This run uses the IHP SG13G2 PDK with a modified .lib file. The gates' delay, capacitance and power values were changed, so the results differ from those of the original IHP SG13G2. The other PDK files (.lef, .gds, wire RC) are unchanged.

`config.mk`:
```
export PLATFORM = ihp-sg13g2
export DESIGN_NAME = avalon_mem_arbiter
export DESIGN_NICKNAME = d
export VERILOG_FILES = /design/src/rtl/avalon_arb_pkg.sv /design/src/rtl/arb_watchdog.sv /design/src/rtl/avalon_mem_arbiter.sv
export SDC_FILE = /design/constraint.sdc
export NUM_CORES = 1
export LEC_CHECK = 0
export BUFFER_PORTS_ARGS = -buffer_cell sg13g2_buf_1
export CORE_ASPECT_RATIO = 2
export CORE_MARGIN = 25
export CORE_UTILIZATION = 36
export DETAILED_ROUTE_END_ITERATION = 8
export HOLD_SLACK_MARGIN = 0.05
export LIB_FILES = /design/modified/sg13g2_stdcell_typ_1p20V_25C.lib
export PLACE_DENSITY_LB_ADDON = 0.12
export SLEW_MARGIN = 20
export SYNTH_ARGS = -nofsm -noshare
export SYNTH_HDL_FRONTEND = slang
export SYNTH_HIERARCHICAL = 1
export SYNTH_SLANG_ARGS = --single-unit
```
`constraint.sdc`:
```
create_clock -name clk -period 3.2 [get_ports clk]
set_input_delay 0.64 -clock clk [delete_from_list [all_inputs] [get_ports clk]]
set_output_delay 0.64 -clock clk [all_outputs]
set_load 0.02 [all_outputs]
```
`src/rtl/avalon_arb_pkg.sv`:
```
// Shared types for the two-master Avalon-MM RAM arbiter.
// Holds FSM state/owner encodings and the default abort read data.
package avalon_arb_pkg;

  typedef enum logic {
    IDLE,
    GRANT
  } arb_state_t;

  typedef enum logic {
    OWN_M0,
    OWN_M1
  } arb_owner_t;

  localparam logic [31:0] ABORT_DATA_DEF = 32'hDEADBEEF;

endpackage

```
`src/rtl/arb_watchdog.sv`:
```
// Stall watchdog: counts granted cycles with the slave stalling.
// Ports: clk, reset_n, clear (hold count at 0), stall, expired.
module arb_watchdog #(
  parameter int unsigned TIMEOUT_CYCLES = 255
) (
  input  logic clk,
  input  logic reset_n,
  input  logic clear,
  input  logic stall,
  output logic expired
);

  localparam int unsigned CW =
    (TIMEOUT_CYCLES > 1) ? $clog2(TIMEOUT_CYCLES) : 1;
  localparam logic [CW-1:0] LAST = CW'(TIMEOUT_CYCLES - 1);

  logic [CW-1:0] cnt_q;
  logic [CW-1:0] cnt_d;

  // Expiry is the Nth stalled cycle itself, so the abort
  // completes in that same cycle.
  assign expired = stall && (cnt_q == LAST);

  always_comb begin
    cnt_d = cnt_q;
    if (clear) begin
      cnt_d = '0;
    end else if (stall && !expired) begin
      cnt_d = cnt_q + 1'b1;
    end
  end

  always_ff @(posedge clk or negedge reset_n) begin
    if (!reset_n) begin
      cnt_q <= '0;
    end else begin
      cnt_q <= cnt_d;
    end
  end

endmodule

```
`src/rtl/avalon_mem_arbiter.sv`:
```
// Two-master, one-slave Avalon-MM arbiter, round-robin, with watchdog.
// Ports: m0_*/m1_* master side, s_* RAM side, timeout_err sticky flag.
module avalon_mem_arbiter
  import avalon_arb_pkg::*;
#(
  parameter int unsigned TIMEOUT_CYCLES = 255,
  parameter logic [31:0] ABORT_DATA     = ABORT_DATA_DEF
) (
  input  logic        clk,
  input  logic        reset_n,
  input  logic [31:0] m0_address,
  input  logic        m0_read,
  input  logic        m0_write,
  input  logic [31:0] m0_writedata,
  input  logic [3:0]  m0_byteenable,
  output logic [31:0] m0_readdata,
  output logic        m0_waitrequest,
  input  logic [31:0] m1_address,
  input  logic        m1_read,
  input  logic        m1_write,
  input  logic [31:0] m1_writedata,
  input  logic [3:0]  m1_byteenable,
  output logic [31:0] m1_readdata,
  output logic        m1_waitrequest,
  output logic [31:0] s_address,
  output logic        s_read,
  output logic        s_write,
  output logic [31:0] s_writedata,
  output logic [3:0]  s_byteenable,
  input  logic [31:0] s_readdata,
  input  logic        s_waitrequest,
  output logic        timeout_err
);

  arb_state_t state_q, state_d;
  arb_owner_t owner_q, owner_d;
  arb_owner_t last_q, last_d;
  logic       terr_q, terr_d;

  logic        req0;
  logic        req1;
  logic        own_req;
  logic        granted;
  logic        stall;
  logic        expired;
  logic        done;
  logic [31:0] cpl_data;

  assign req0    = m0_read | m0_write;
  assign req1    = m1_read | m1_write;
  assign own_req = (owner_q == OWN_M0) ? req0 : req1;
  assign granted = (state_q == GRANT);
  assign stall   = granted & s_waitrequest;

  // done depends only on registered state and the slave,
  // never on master inputs.
  assign done     = granted & (~s_waitrequest | expired);
  assign cpl_data = expired ? ABORT_DATA : s_readdata;

  assign timeout_err = terr_q;

  arb_watchdog #(
    .TIMEOUT_CYCLES(TIMEOUT_CYCLES)
  ) u_wdog (
    .clk    (clk),
    .reset_n(reset_n),
    .clear  (state_q == IDLE),
    .stall  (stall),
    .expired(expired)
  );

  always_comb begin
    s_address      = '0;
    s_read         = 1'b0;
    s_write        = 1'b0;
    s_writedata    = '0;
    s_byteenable   = '0;
    m0_waitrequest = 1'b1;
    m1_waitrequest = 1'b1;
    m0_readdata    = '0;
    m1_readdata    = '0;
    if (granted) begin
      unique case (owner_q)
        OWN_M0: begin
          s_address      = m0_address;
          s_read         = m0_read & ~m0_write;
          s_write        = m0_write;
          s_writedata    = m0_writedata;
          s_byteenable   = m0_byteenable;
          m0_waitrequest = ~done;
          m0_readdata    = done ? cpl_data : '0;
        end
        OWN_M1: begin
          s_address      = m1_address;
          s_read         = m1_read & ~m1_write;
          s_write        = m1_write;
          s_writedata    = m1_writedata;
          s_byteenable   = m1_byteenable;
          m1_waitrequest = ~done;
          m1_readdata    = done ? cpl_data : '0;
        end
        default: ;
      endcase
    end
  end

  always_comb begin
    state_d = state_q;
    owner_d = owner_q;
    last_d  = last_q;
    terr_d  = terr_q;
    unique case (state_q)
      IDLE: begin
        if (req0 | req1) begin
          state_d = GRANT;
          if (req0 && req1) begin
            owner_d = (last_q == OWN_M0) ? OWN_M1 : OWN_M0;
          end else begin
            owner_d = req0 ? OWN_M0 : OWN_M1;
          end
        end
      end
      GRANT: begin
        // A withdrawn request is dropped without
        // touching the fairness pointer.
        if (!own_req) begin
          state_d = IDLE;
        end else if (done) begin
          state_d = IDLE;
          last_d  = owner_q;
          if (expired) begin
            terr_d = 1'b1;
          end
        end
      end
      default: state_d = IDLE;
    endcase
  end

  always_ff @(posedge clk or negedge reset_n) begin
    if (!reset_n) begin
      state_q <= IDLE;
      owner_q <= OWN_M0;
      last_q  <= OWN_M1;
      terr_q  <= 1'b0;
    end else begin
      state_q <= state_d;
      owner_q <= owner_d;
      last_q  <= last_d;
      terr_q  <= terr_d;
    end
  end

endmodule

```
`ihp-sg13g2_excerpts/config.mk`:
```
# From ihp-sg13g2/config.mk (excerpt)
# A value set with ?= is a default, which the design's own settings replace.
export DONT_USE_CELLS += \
sg13g2_lgcp_1 \
sg13g2_sighold \
sg13g2_slgcp_1 \
sg13g2_dfrbp_2
export CORE_MARGIN ?= 17.5
export PLACE_DENSITY ?= 0.65
export MIN_ROUTING_LAYER    ?= Metal2
export MAX_ROUTING_LAYER    ?= Metal5
```
`ihp-sg13g2_excerpts/tech.lef`:
```
# From ihp-sg13g2/lef/sg13g2_tech.lef (excerpt)
LAYER Metal2
  TYPE ROUTING ;
  DIRECTION VERTICAL ;
  PITCH 0.48 ;
  WIDTH 0.20 ;
END Metal2
LAYER Metal3
  TYPE ROUTING ;
  DIRECTION HORIZONTAL ;
  PITCH 0.42 ;
  WIDTH 0.20 ;
END Metal3
LAYER Metal4
  TYPE ROUTING ;
  DIRECTION VERTICAL ;
  PITCH 0.48 ;
  WIDTH 0.20 ;
END Metal4
LAYER Metal5
  TYPE ROUTING ;
  DIRECTION HORIZONTAL ;
  PITCH 0.42 ;
  WIDTH 0.20 ;
END Metal5
# From ihp-sg13g2/lef/sg13g2_stdcell.lef (excerpt)
SITE CoreSite
  CLASS CORE ;
  SIZE 0.48 BY 3.78 ;
END CoreSite
```
`ihp-sg13g2_excerpts/setRC.tcl`:
```
# From ihp-sg13g2/setRC.tcl (excerpt)
# kohm/um and pF/um, for estimates until the routed wires are extracted.
set_layer_rc -layer Metal2 -resistance 2.53519E-03 -capacitance 1.69121E-04
set_layer_rc -layer Metal3 -resistance 1.54329E-03 -capacitance 1.82832E-04
set_layer_rc -layer Metal4 -resistance 6.31424E-04 -capacitance 1.66454E-04
set_layer_rc -layer Metal5 -resistance 6.84051E-04 -capacitance 8.57431E-05
set_wire_rc -signal -resistance 2.07259E-03 -capacitance 1.73072E-04
set_wire_rc -clock -resistance 2.48603E-03 -capacitance 1.44812E-04
```
`ihp-sg13g2_excerpts/modified/cells.lib`:
```
/* Modified .lib (not the original IHP SG13G2 values) */
/* Excerpt of the modified library that the flow read. Cells: for some kinds of gate, the type with
   the most total area after synthesis of run 1. It also covers part of the worst setup path after
   synthesis of run 1. Delay tables are given for some arcs of that path, cut to the rows and
   columns near its slews and loads. Further tables are examples, with their first few index points
   only. Other cells, attributes and tables are omitted. */
/* /design/modified/sg13g2_stdcell_typ_1p20V_25C.lib (modified) */
library (sg13g2_stdcell_typ_1p20V_25C) {
  delay_model : table_lookup;
  capacitive_load_unit (1,pf);
  leakage_power_unit : "1pW";
  time_unit : "1ns";
  voltage_unit : "1V";
  nom_voltage : 1.2;
  power_lut_template (POWER_7x7ds1) {
    variable_1 : input_transition_time;
    variable_2 : total_output_net_capacitance;
  }
  lu_table_template (TIMING_DELAY_7x7ds1) {
    variable_1 : input_net_transition;
    variable_2 : total_output_net_capacitance;
  }
  power_lut_template (passive_POWER_7x1ds1) {
    variable_1 : input_transition_time;
  }
  cell (sg13g2_a21oi_1) {
    area : 9.072;
    cell_leakage_power : 146.531;
    pin (Y) {
      direction : "output";
      function : "!((A1*A2)+B1)";
      timing () {
        related_pin : "A1";
        timing_sense : negative_unate;
        timing_type : combinational;
        cell_rise (TIMING_DELAY_7x7ds1) {
          index_1 ("0.0186, 0.0966, 0.174");
          index_2 ("0.001, 0.0234");
          values ( \
            "0.0576995, 0.219805", \
            "0.0893568, 0.259729", \
            "0.106686, 0.293296" \
          );
        }
      }
      internal_power () {
        related_pin : "B1";
        rise_power (POWER_7x7ds1) {
          index_1 ("0.0186, 0.0966");
          index_2 ("0.001, 0.0234");
          values ( \
            "0.0020284, 0.00243311", \
            "0.00197463, 0.00220801" \
          );
        }
      }
    }
    pin (A1) {
      direction : "input";
      capacitance : 0.00322489;
      rise_capacitance : 0.00319493;
      fall_capacitance : 0.00325485;
    }
    pin (A2) {
      direction : "input";
      capacitance : 0.00326295;
      rise_capacitance : 0.00331253;
      fall_capacitance : 0.00321338;
    }
    pin (B1) {
      direction : "input";
      capacitance : 0.00307977;
      rise_capacitance : 0.00315522;
      fall_capacitance : 0.00300434;
    }
  }
  cell (sg13g2_and2_1) {
    area : 9.072;
    cell_leakage_power : 122.473;
    pin (X) {
      direction : "output";
      function : "(A*B)";
      timing () {
        related_pin : "B";
        timing_sense : positive_unate;
        timing_type : combinational;
        cell_rise (TIMING_DELAY_7x7ds1) {
          index_1 ("0.0186, 0.0966");
          index_2 ("0.001, 0.0234, 0.039");
          values ( \
            "0.093541, 0.184413, 0.241952", \
            "0.134352, 0.226266, 0.283879" \
          );
        }
      }
    }
    pin (A) {
      direction : "input";
      capacitance : 0.00302565;
      rise_capacitance : 0.0030278;
      fall_capacitance : 0.00302348;
    }
    pin (B) {
      direction : "input";
      capacitance : 0.00301798;
      rise_capacitance : 0.0030815;
      fall_capacitance : 0.00295446;
    }
  }
  cell (sg13g2_buf_1) {
    area : 7.2576;
    cell_leakage_power : 91.5631;
    pin (X) {
      direction : "output";
      function : "A";
    }
    pin (A) {
      direction : "input";
      capacitance : 0.00325928;
      rise_capacitance : 0.00330153;
      fall_capacitance : 0.00321703;
    }
  }
  cell (sg13g2_buf_4) {
    area : 14.5152;
    pin (X) {
      direction : "output";
      function : "A";
      timing () {
        related_pin : "A";
        timing_sense : positive_unate;
        timing_type : combinational;
        cell_fall (TIMING_DELAY_7x7ds1) {
          index_1 ("0.0186, 0.0966, 0.174");
          index_2 ("0.001, 0.0936, 0.156");
          values ( \
            "0.108029, 0.219098, 0.280362", \
            "0.172732, 0.285545, 0.347081", \
            "0.215428, 0.33185, 0.393331" \
          );
        }
      }
    }
    pin (A) {
      direction : "input";
      capacitance : 0.0053311;
      rise_capacitance : 0.00555725;
      fall_capacitance : 0.00510496;
    }
  }
  cell (sg13g2_dfrbpq_1) {
    area : 48.9888;
    cell_leakage_power : 439.044;
    pin (Q) {
      direction : "output";
      function : "IQ";
      timing () {
        related_pin : "CLK";
        timing_sense : non_unate;
        timing_type : rising_edge;
        cell_rise (TIMING_DELAY_7x7ds1) {
          index_1 ("0.0186, 0.0966");
          index_2 ("0.001, 0.0234");
          values ( \
            "0.217274, 0.307963", \
            "0.269497, 0.360986" \
          );
        }
      }
    }
    pin (CLK) {
      direction : "input";
      capacitance : 0.00279738;
      rise_capacitance : 0.00299904;
      fall_capacitance : 0.0025621;
      internal_power () {
        rise_power (passive_POWER_7x1ds1) {
          index_1 ("0.0186, 0.0966, 0.174");
          values ( \
            "0.00983165, 0.00948784, 0.00951134" \
          );
        }
      }
    }
    pin (D) {
      direction : "input";
      capacitance : 0.00143382;
      rise_capacitance : 0.00142363;
      fall_capacitance : 0.00144402;
    }
    pin (RESET_B) {
      direction : "input";
      capacitance : 0.00513753;
      rise_capacitance : 0.00514756;
      fall_capacitance : 0.00512916;
    }
    ff (IQ,IQN) {
      clear : "RESET_B'";
      clocked_on : "CLK";
      next_state : "D";
    }
  }
  cell (sg13g2_inv_1) {
    area : 5.4432;
    cell_leakage_power : 78.124;
    pin (Y) {
      direction : "output";
      function : "!(A)";
      timing () {
        related_pin : "A";
        timing_sense : negative_unate;
        timing_type : combinational;
        cell_fall (TIMING_DELAY_7x7ds1) {
          index_1 ("0.0966, 0.174");
          index_2 ("0.001, 0.0234, 0.039");
          values ( \
            "0.0559547, 0.166168, 0.21923", \
            "0.0710736, 0.214172, 0.276603" \
          );
        }
      }
    }
    pin (A) {
      direction : "input";
      capacitance : 0.00398576;
      rise_capacitance : 0.00405769;
      fall_capacitance : 0.00391384;
    }
  }
  cell (sg13g2_nand2_1) {
    area : 7.2576;
    cell_leakage_power : 54.4346;
    pin (Y) {
      direction : "output";
      function : "!(A*B)";
      internal_power () {
        related_pin : "B";
        rise_power (POWER_7x7ds1) {
          index_1 ("0.0186, 0.0966, 0.174");
          index_2 ("0.001, 0.0234");
          values ( \
            "0.00136189, 0.00146489", \
            "0.00125538, 0.00136985", \
            "0.0013366, 0.0013268" \
          );
        }
      }
    }
    pin (A) {
      direction : "input";
      capacitance : 0.00282821;
      rise_capacitance : 0.00286909;
      fall_capacitance : 0.00278734;
    }
    pin (B) {
      direction : "input";
      capacitance : 0.00291856;
      rise_capacitance : 0.00303411;
      fall_capacitance : 0.002803;
    }
  }
  cell (sg13g2_nand2b_2) {
    area : 14.5152;
    pin (Y) {
      direction : "output";
      function : "!(!A_N*B)";
      timing () {
        related_pin : "A_N";
        timing_sense : positive_unate;
        timing_type : combinational;
        cell_rise (TIMING_DELAY_7x7ds1) {
          index_1 ("0.0186, 0.0966");
          index_2 ("0.001, 0.0468");
          values ( \
            "0.0740114, 0.148491", \
            "0.116972, 0.192136" \
          );
        }
      }
    }
    pin (A_N) {
      direction : "input";
      capacitance : 0.00215569;
      rise_capacitance : 0.00218745;
      fall_capacitance : 0.00212393;
    }
    pin (B) {
      direction : "input";
      capacitance : 0.00550335;
      rise_capacitance : 0.00559421;
      fall_capacitance : 0.00541248;
    }
  }
  cell (sg13g2_nor2_1) {
    area : 7.2576;
    cell_leakage_power : 58.8757;
    pin (Y) {
      direction : "output";
      function : "!(A+B)";
      timing () {
        related_pin : "A";
        timing_sense : negative_unate;
        timing_type : combinational;
        cell_rise (TIMING_DELAY_7x7ds1) {
          index_1 ("0.0186, 0.0966");
          index_2 ("0.001, 0.0234");
          values ( \
            "0.0411089, 0.169459", \
            "0.0642984, 0.199959" \
          );
        }
      }
    }
    pin (A) {
      direction : "input";
      capacitance : 0.00340556;
      rise_capacitance : 0.00337364;
      fall_capacitance : 0.00343748;
    }
    pin (B) {
      direction : "input";
      capacitance : 0.00326935;
      rise_capacitance : 0.0033519;
      fall_capacitance : 0.00318678;
    }
  }
  cell (sg13g2_o21ai_1) {
    area : 9.072;
    cell_leakage_power : 130.439;
    pin (Y) {
      direction : "output";
      function : "!((A1+A2)*B1)";
      timing () {
        related_pin : "A1";
        timing_sense : negative_unate;
        timing_type : combinational;
        cell_rise (TIMING_DELAY_7x7ds1) {
          index_1 ("0.0186, 0.0966, 0.174");
          index_2 ("0.001, 0.0234");
          values ( \
            "0.0955833, 0.319787", \
            "0.136348, 0.366126", \
            "0.162854, 0.405784" \
          );
        }
      }
    }
    pin (A1) {
      direction : "input";
      capacitance : 0.00498989;
      rise_capacitance : 0.00512699;
      fall_capacitance : 0.0048528;
    }
    pin (A2) {
      direction : "input";
      capacitance : 0.00494409;
      rise_capacitance : 0.00522076;
      fall_capacitance : 0.00466742;
    }
    pin (B1) {
      direction : "input";
      capacitance : 0.00475025;
      rise_capacitance : 0.00488344;
      fall_capacitance : 0.00461707;
    }
  }
  cell (sg13g2_or3_1) {
    area : 12.7008;
    cell_leakage_power : 73.1538;
    pin (X) {
      direction : "output";
      function : "(A+B+C)";
      timing () {
        related_pin : "A";
        timing_sense : positive_unate;
        timing_type : combinational;
        cell_rise (TIMING_DELAY_7x7ds1) {
          index_1 ("0.0186, 0.0966, 0.174");
          index_2 ("0.001, 0.0234, 0.039");
          values ( \
            "0.0619741, 0.126909, 0.168871", \
            "0.101224, 0.166538, 0.208461", \
            "0.127909, 0.194271, 0.236158" \
          );
        }
      }
    }
    pin (A) {
      direction : "input";
      capacitance : 0.0038654;
      rise_capacitance : 0.00388117;
      fall_capacitance : 0.00384965;
    }
    pin (B) {
      direction : "input";
      capacitance : 0.00376617;
      rise_capacitance : 0.00382093;
      fall_capacitance : 0.00371141;
    }
    pin (C) {
      direction : "input";
      capacitance : 0.00358059;
      rise_capacitance : 0.00372409;
      fall_capacitance : 0.0034371;
    }
  }
  cell (sg13g2_xor2_1) {
    area : 14.5152;
    cell_leakage_power : 216.236;
    pin (X) {
      direction : "output";
      function : "(A^B)";
      timing () {
        related_pin : "A";
        timing_sense : non_unate;
        timing_type : combinational;
        cell_rise (TIMING_DELAY_7x7ds1) {
          index_1 ("0.0186, 0.0966");
          index_2 ("0.001, 0.0234, 0.039");
          values ( \
            "0.0763441, 0.247867, 0.365343", \
            "0.113541, 0.290897, 0.408755" \
          );
        }
      }
    }
    pin (A) {
      direction : "input";
      capacitance : 0.00838809;
      rise_capacitance : 0.00848793;
      fall_capacitance : 0.00828824;
    }
    pin (B) {
      direction : "input";
      capacitance : 0.00749799;
      rise_capacitance : 0.00761648;
      fall_capacitance : 0.0073795;
    }
  }
}
```
# results with the modified .lib
# Word-level counts from Yosys, hierarchy flattened
# Cells that the tools add are included.
# W data, S select, Z words.
# totals
regBits,12
latch_bits,0
mem_bits_rw,0
mem_bits_ro,0
input_bits,175
word_cells,59
n_memories,0
# classes
add_sub_neg,1
n_mul,0
div,0
order_cmp,0
eq_ne,2
n_shift,0
muxes,30
bitwise,14
n_reduce_logical,7
# ops
operator,count
$mux W32,8
$pmux W32 S2,2
$mux W8,2
$mux W1,13
$add A8 B1 Y8 const B,1
$eq A8 B8 Y1 const B,1
$pmux W4 S2,1
$not A1 Y1,6
$pmux W1 S2,3
$and A1 B1 Y1,4
$mux W4,1
$or A1 B1 Y1,4
$reduce_and A4 Y1,1
$logic_and A1 B1 Y1,3
$reduce_and A3 Y1,1
$ne A2 B1 Y1 const B,1
$reduce_and A2 Y1,1
$logic_not A1 Y1,1

# Longest topological paths before layout
# Gate-level depths: netlist of run 1.
# depth
word_depth,7
ltp_mapped,10

# By module
# Netlist of run 1, hierarchy kept.
# by_module_without_submodules
module,n_inst,cells_each,area_each_um2,seq_area_each_um2
avalon_mem_arbiter,1,362,3153.4,196.0
arb_watchdog,1,41,714.9,391.9

# Least setup slack after synthesis of run 1
# Ideal clock, no wire load.
# synth_timing
path_type,input port to output port
startpoint,input port s_waitrequest
endpoint,output port m1_readdata[18]
t_arrival_ps,2207
t_required_ps,2560
setup_slack_ps,353
stages,9
cell_sequence,and2_1 -> inv_1 -> nor4_1 -> buf_8 -> nand2b_2 -> nand3_1 -> buf_4 -> buf_8 -> nor2_1
# synth_via
elab_chain_len,7
word_cells_on_any_way,9
# synth_lines
element,line,rtl
start: declaration,avalon_mem_arbiter.sv:31,"input logic s_waitrequest,"
$and A1 B1 Y1 *,avalon_mem_arbiter.sv:53,assign stall = granted & s_waitrequest;
$logic_and A1 B1 Y1 *,arb_watchdog.sv:22,assign expired = stall && (cnt_q == LAST);
via expired,avalon_mem_arbiter.sv:45,logic expired;
$or A1 B1 Y1,avalon_mem_arbiter.sv:57,assign done = granted & (~s_waitrequest | expired);
$and A1 B1 Y1,avalon_mem_arbiter.sv:57,
$mux W32 *,avalon_mem_arbiter.sv:100,m1_readdata = done ? cpl_data : '0;
$mux W32 *,avalon_mem_arbiter.sv:83,unique case (owner_q)
$mux W32 *,avalon_mem_arbiter.sv:82,if (granted) begin
end: declaration,avalon_mem_arbiter.sv:23,"output logic [31:0] m1_readdata,"
# Mark *: on every way through the listed nets, which the timed path passes. The rest lies on a longest branch.

# Worst setup path after layout of run 1
# layout_timing
startpoint,input port s_waitrequest
endpoint,output port m0_readdata[9]
# layout_via
elab_chain_len,7
word_cells_on_any_way,9
# layout_lines
element,line,rtl
$and A1 B1 Y1 *,avalon_mem_arbiter.sv:53,
via stall,avalon_mem_arbiter.sv:44,logic stall;
$logic_and A1 B1 Y1 *,arb_watchdog.sv:22,
via expired,avalon_mem_arbiter.sv:45,
$or A1 B1 Y1,avalon_mem_arbiter.sv:57,
$and A1 B1 Y1,avalon_mem_arbiter.sv:57,
$mux W32 *,avalon_mem_arbiter.sv:91,m0_readdata = done ? cpl_data : '0;
$mux W32 *,avalon_mem_arbiter.sv:83,
$mux W32 *,avalon_mem_arbiter.sv:82,
end: declaration,avalon_mem_arbiter.sv:16,"output logic [31:0] m0_readdata,"
# Marked as above.

# Cells and area after synthesis of run 1, for the excerpt's cell types
# synth_cell_usage
cell,count,total_area_um2
nand2_1,141,1023.3
a21oi_1,77,698.5
dfrbpq_1,12,587.9
nor2_1,78,566.1
and2_1,19,172.4
buf_1,18,130.6
o21ai_1,9,81.6
buf_4,4,58.1
or3_1,4,50.8
xor2_1,2,29.0
inv_1,4,21.8
nand2b_2,1,14.5
types not in the excerpt (15),34,433.6
total,403,3868.3

# Cell delays on the worst setup path before layout of run 1
# Ideal clock, no wire load.
# synth_launch
path_type,input port to output port
input_arrival_ns,0.6400
# synth_arcs
cell,arc,edge_in_out,input_transition_ns,load_cap_pF,cell_delay_ns
and2_1,B->X,rise->rise,0.0000,0.0158,0.1435
inv_1,A->Y,rise->fall,0.1020,0.0062,0.0830
nor4_1,B->Y,fall->rise,0.0575,0.0125,0.2560
buf_8,A->X,rise->rise,0.2772,0.0381,0.2727
nand2b_2,A_N->Y,rise->rise,0.0753,0.0165,0.1306
nand3_1,C->Y,rise->fall,0.0571,0.0051,0.1037
buf_4,A->X,fall->fall,0.0922,0.0414,0.2183
buf_8,A->X,fall->fall,0.0823,0.0509,0.1924
nor2_1,A->Y,fall->rise,0.0627,0.0200,0.1666
# synth_capture
t_arrival_ns,2.2071
t_required_ns,2.5600
setup_slack_ns,0.3529

# results with the modified .lib
==> results of run 1 <==
routing by layer:
layer / GRT usage [%] / vias up / part of all wire, %
Metal5: 0 / - / 0
Metal4: 0.133 / 0 / 3.0
Metal3: 16.1 / 100 / 44
Metal2: 26.6 / 1625 / 53
Metal1: - / 1974 / -
power groups by stage:
stage,clock network [mW],registers (mW),logic [mW]
floorplan,0,0.223,0.729
global placement,0,0.234,1.13
detailed placement,0,0.235,1.15
CTS,0.105,0.232,1.15
global route,0.109,0.236,1.26
finish,0.102,0.230,1.15
cells by family after synthesis:
family	count (synthesis)	synth area share [%]
compound gates	88	20.8
xor+xnor	3	1.13
buf+inv	39	10.4
flops	12	15.2
simple gates	261	52.5
critical path, stage by stage:
cell,delay [ps]
buf_1,110
and2_1,160
inv_1,80
nor4_1,200
nand2b_2,190
nand3_1,300
buf_2,360
nor2_1,100
buf_1,260
path summary, 6_finish.rpt:
kind / startpoint / end / cells past startpoint
min in group asynchronous: reset_n / u_wdog/cnt_q[5]$_DFFE_PN0P_ / 1
min reg2reg: timeout_err$_DFFE_PN0P_ / timeout_err$_DFFE_PN0P_ / 1
max reg2reg: granted$_DFF_PN0_ / u_wdog/cnt_q[6]$_DFFE_PN0P_ / 6
min: timeout_err$_DFFE_PN0P_ / timeout_err$_DFFE_PN0P_ / 1
max: s_waitrequest / m0_readdata[9] / 9
max in group asynchronous: reset_n / timeout_err$_DFFE_PN0P_ / 2
flip-flops by register name, indices dropped and copies added, names as in the netlist:
register / flops
granted: 1
last_q: 1
owner_q: 1
timeout_err: 1
u_wdog/cnt_q: 8
placed cells by master, fill, tap and decap left out, drive strengths merged, types with 3 or more instances in the layout:
cell      n
dfrbpq   12
inv       6
or3       4
nor4      3
nand2   141
a21oi    77
nand4     3
o21ai     9
and2     19
nor2     78
nand3     5
buf     369
timing repair:
action,CTS,global route
setup buffers,0,2
endpoints found under the hold margin,0,0
setup endpoints to repair,0,26
resized for setup,0,4
area by class of cell:
type	instances	area share (%)
timing repair buffer	366	42.9
multi-input combinational	352	46.0
sequential	12	9.39
inverter	6	0.637
clock buffer	3	1.13
==> impl_metrics.tcl, run 1 <==
set metrics [dict create \
    ios 312 \
    p_sw_share_pct 60.1 \
    synth_commonest_cells "nand2_1 (141), nor2_1 (78), a21oi_1 (77)" \
    multi_input_area_mm2 0.00288 \
    seq_area_um2 588 \
    syn2layout_area_growth_pct 61.9 \
    yosysTopAreaCell "nand2_1" \
    grt_max_degree 9 \
    wl_metal2_um 10500 \
    place_area_mm2 0.00617 \
    drt_first_pass_iters 4 \
    whs_ps 425 \
    period_share_pct 95.1 \
    drc_errors 0 \
    final_cells 739 \
    internal_power_mw 0.591 \
    p_seq_share_pct 15.6 \
    die_height_um 197 \
    pre_cts_slack_ps 148 \
    drive_gt1_share_pct 2.03 \
    yosys-top-cells-area "nand2_1 (26%), a21oi_1 (18%), dfrbpq_1 (15%), nor2_1 (15%), and2_1 (4.5%)" \
    syn_area_mm2 0.00387 \
    ys_seq_elements 12 \
    path_class "in2out" \
    drt_iter0_markers 148 \
    tns_ps 0 \
    worst_slew_pin_slew_ps 384 \
    ff2ff_setup_slack_ps 1300 \
    diodes 0 \
    grt_pass1_wl_um 27400 \
    vias 3699 \
    clkTransAtPathRegs_ps 50 \
    ir_worst_vdd_mv 2.83 \
    dieArea_mm2 0.0242 \
    combPwrFrac_pct 77.5 \
    synth-seq-area-share_pct 15.2 \
    htree_levels 1 \
    final_cell_area_mm2 0.00626 \
    hold_viol 0 \
    drv_fanout 0 \
    synthCells 403 \
    numClockSinks 12 \
    viasPerCell 5.01 \
    worstPathArrival_ps 2400 \
    die_w_um 123 \
    core-area_mm2 0.0104 \
    period_minus_slack_ps 3040 \
    fin_ws_ps 158 \
    wl_metal3_um 8650 \
    critPathRequiredTime_ps 2560 \
    setup_violations 0 \
    ys_warn_count 4 \
    cts-root-buf "buf_8" \
    hp-class "reg2reg" \
    maxSlewViolCount 0 \
    leakagePower_nw 204 \
    crit_fanout 8 \
    cts_hold_buf 0 \
    yosysMostFrequentCell "nand2_1" \
    final_core_util_pct 60.1 \
    finClkSkew_ps 0.173 \
    first_global_vias 3503 \
    clk_path_buf_depth 2 \
    syn_nets 578 \
    taps 0 \
    portBuffers 311 \
    postRouteAntennaNets 0 \
    cts_tree "built" \
    std_cell_rows 38 \
    start_util_pct 37.2 \
    fillers 664 \
    p_clk_share_pct 6.9 \
    fmax_mhz 329 \
    gp_congestion 0.630 \
    finalPower_mw 1.48 \
    hpwl_um 18200 \
    maxSlewHeadroom_pct 84.7 \
    grt_overflow_total 0 \
    antenna_found_initial 0 \
    nets 916 \
    wl_per_cell_um 26.7 \
    post-place-cells 734 \
    synthFlopType "dfrbpq_1" \
    status "finished clean" \
    clk_latency_ps 240 \
    ys_types 27 \
    grt_use_total_pct 10.4 \
    crit_path_end_kind "output port" \
    numCtsBuffers 3 \
    power_switching_mw 0.889 \
    cap_violations 0 \
    rsz0062_at_grt "true" \
    synthDominantCellAreaShare_pct 26.5 \
    route.metal4.wl_um 587 \
    avgSynthCellArea_um2 9.60 \
    wirelength_um 19700 \
    startpoint_type "input port" \
    powerDensity_mw_per_mm2 236 \
]
No activity file was read; power rests on OpenSTA's default activity.
==> run 2: changes to the inputs <==
--- a/config.mk
+++ b/config.mk
@@ -7,7 +7,7 @@
 export LEC_CHECK = 0
 export BUFFER_PORTS_ARGS = -buffer_cell sg13g2_buf_1
 export CORE_ASPECT_RATIO = 2
-export CORE_MARGIN = 25
+export CORE_MARGIN = 20
 export CORE_UTILIZATION = 36
 export DETAILED_ROUTE_END_ITERATION = 8
 export HOLD_SLACK_MARGIN = 0.05
# results with the modified .lib
==> run 2 against run 1 <==
  * Count of clock-buffer cells in the layout stayed put
  * Core utilization shrank 0.34 points
  * Clock skew increased by 2.2 ps
  * Critical path depth unchanged
  * Largest cell class unchanged
  * Highest routed layer is now Metal5
==> impl_metrics.tcl, run 2 (synthesized netlist as in run 1, its figures left out) <==
set metrics [dict create \
    crit_path_end_kind "output port" \
    clk_path_buf_depth 2 \
    taps 0 \
    postRouteAntennaNets 0 \
    final_common_cell "buf_1" \
    cp_cell_sequence "buf_1, and2_1, inv_1, nor4_1, nand2b_2, nand3_1, buf_1, nor2_1, buf_1" \
    start_util_pct 36.9 \
    ff2ff_setup_slack_ps 1390 \
    drive_gt1_share_pct 1.89 \
    antenna_found_initial 0 \
    std_cell_rows 38 \
    cts-root-buf "buf_8" \
    wl_metal2_um 9430 \
    die_w_um 113 \
    htree_levels 1 \
    wl_metal3_um 7840 \
    worst_path_max_delay_cell "buf_1" \
    post-place-cells 737 \
    grt_use_total_pct 11.3 \
    hpwl_um 16500 \
    path_class "in2out" \
    startpoint_type "input port" \
    tns_ps 0 \
    finClkSkew_ps 2.39 \
    crit_fanout 8 \
    dieArea_mm2 0.0211 \
    period_minus_slack_ps 3030 \
    maxSlewViolCount 0 \
    largest_reg_flops 8 \
    wirelength_um 18000 \
    crit_buf_inv 4 \
    grt_pass1_wl_um 25500 \
    first_global_vias 3450 \
    grt_max_degree 9 \
    period_share_pct 94.8 \
    hold_viol 0 \
    syn2layout_area_growth_pct 62.0 \
    drc_errors 0 \
    portBuffers 311 \
    numCtsBuffers 3 \
    status "finished clean" \
    seq_area_um2 588 \
    fillers 675 \
    powerDensity_mw_per_mm2 237 \
    hp-class "reg2reg" \
    critPathTopFamily "simple AND/OR/NAND/NOR gates" \
    setup_violations 0 \
    fmax_mhz 330 \
    die_height_um 187 \
    nets 917 \
    vias 3693 \
    viasPerCell 4.99 \
    route.metal4.wl_um 701 \
    grt_overflow_total 0 \
    drt_iter0_markers 275 \
    rsz0062_at_grt "false" \
    worstPathArrival_ps 2390 \
    finalPower_mw 1.49 \
    final_cells 740 \
    final_cell_mix "buf_1 (361), nand2_1 (141), nor2_1 (78)" \
    diodes 0 \
    multi_input_area_mm2 0.00288 \
    drv_fanout 0 \
    clk_latency_ps 240 \
    ir_worst_vdd_mv 4.24 \
    cap_violations 0 \
    critPathMaxStageDelay_ps 350 \
    leakagePower_nw 205 \
    gp_congestion 0.669 \
    critPathRequiredTime_ps 2560 \
    ios 312 \
    cts_tree "built" \
    wl_per_cell_um 24.3 \
    cts_setup_buffers 0 \
    place_area_mm2 0.00619 \
    maxSlewHeadroom_pct 85.7 \
    worst_slew_pin_slew_ps 358 \
    drt_first_pass_iters 4 \
    largest-register "u_wdog/cnt_q" \
    final_cell_area_mm2 0.00627 \
    numClockSinks 12 \
    cpMostUsedCell "buf_1" \
    clkTransAtPathRegs_ps 50 \
    core-area_mm2 0.0105 \
]
[run 2: cell types whose count changed in the layout (fill, tap and decap cells not counted)]
cell,before,now
buf_2,6,5
buf_1,359,361
[run 2: repair_timing]
| action | in CTS | in global routing |
|---|---|---|
| hold endpoints to repair | 0 | 0 |
| endpoints found under the setup margin | 0 | 23 |
| hold buffers | 0 | 0 |
| gates resized for setup | 0 | 3 |
[run 2: path summary, 6_finish.rpt]
kind / from / to / cells after the start
setup / recovery: s_waitrequest / m0_readdata[11] / 9
hold / removal: timeout_err$_DFFE_PN0P_ / timeout_err$_DFFE_PN0P_ / 1
setup reg to reg: granted$_DFF_PN0_ / u_wdog/cnt_q[4]$_DFFE_PN0P_ / 6
hold reg to reg: timeout_err$_DFFE_PN0P_ / timeout_err$_DFFE_PN0P_ / 1
max in group asynchronous: reset_n / u_wdog/cnt_q[3]$_DFFE_PN0P_ / 2
min in group asynchronous: reset_n / u_wdog/cnt_q[2]$_DFFE_PN0P_ / 1
[run 2: metal layers]
metal	vias to the layer above	part of all wire, %	global-route usage (%)
Metal2	1609	52	29.7
Metal1	1975	-	-
Metal5	-	0.022	0
Metal3	107	44	16.6
Metal4	2	3.9	0.692
[run 2: worst reg2reg max path, stage by stage (launching register included)]
cell and delay [ps]:
dfrbpq_1 340, and2_1 190, buf_1 210, nand4_1 210, buf_1 350, o21ai_1 210, a21oi_1 120
[run 2: final cells by class]
cell class,count,area share (%)
clock buffer,3,1.13
inverter,6,0.637
multi-input combinational,352,45.9
sequential,12,9.38
timing repair buffer,367,42.9
[run 2: per-stage QoR]
step	worst slack, ps	utilization (%)	hold WS [ps]
after floorplan	353	-	433
after global placement	210	59.0	383
after detailed placement	118	59.1	387
after CTS	113	59.7	405
after global routing	23.9	59.8	432
final	167	59.8	402
[run 2: power by group]
group | switching [mW] | internal [mW]
clock network | 0.0384 | 0.0654
logic | 0.824 | 0.330
registers | 0.0216 | 0.207
total | 0.884 | 0.603
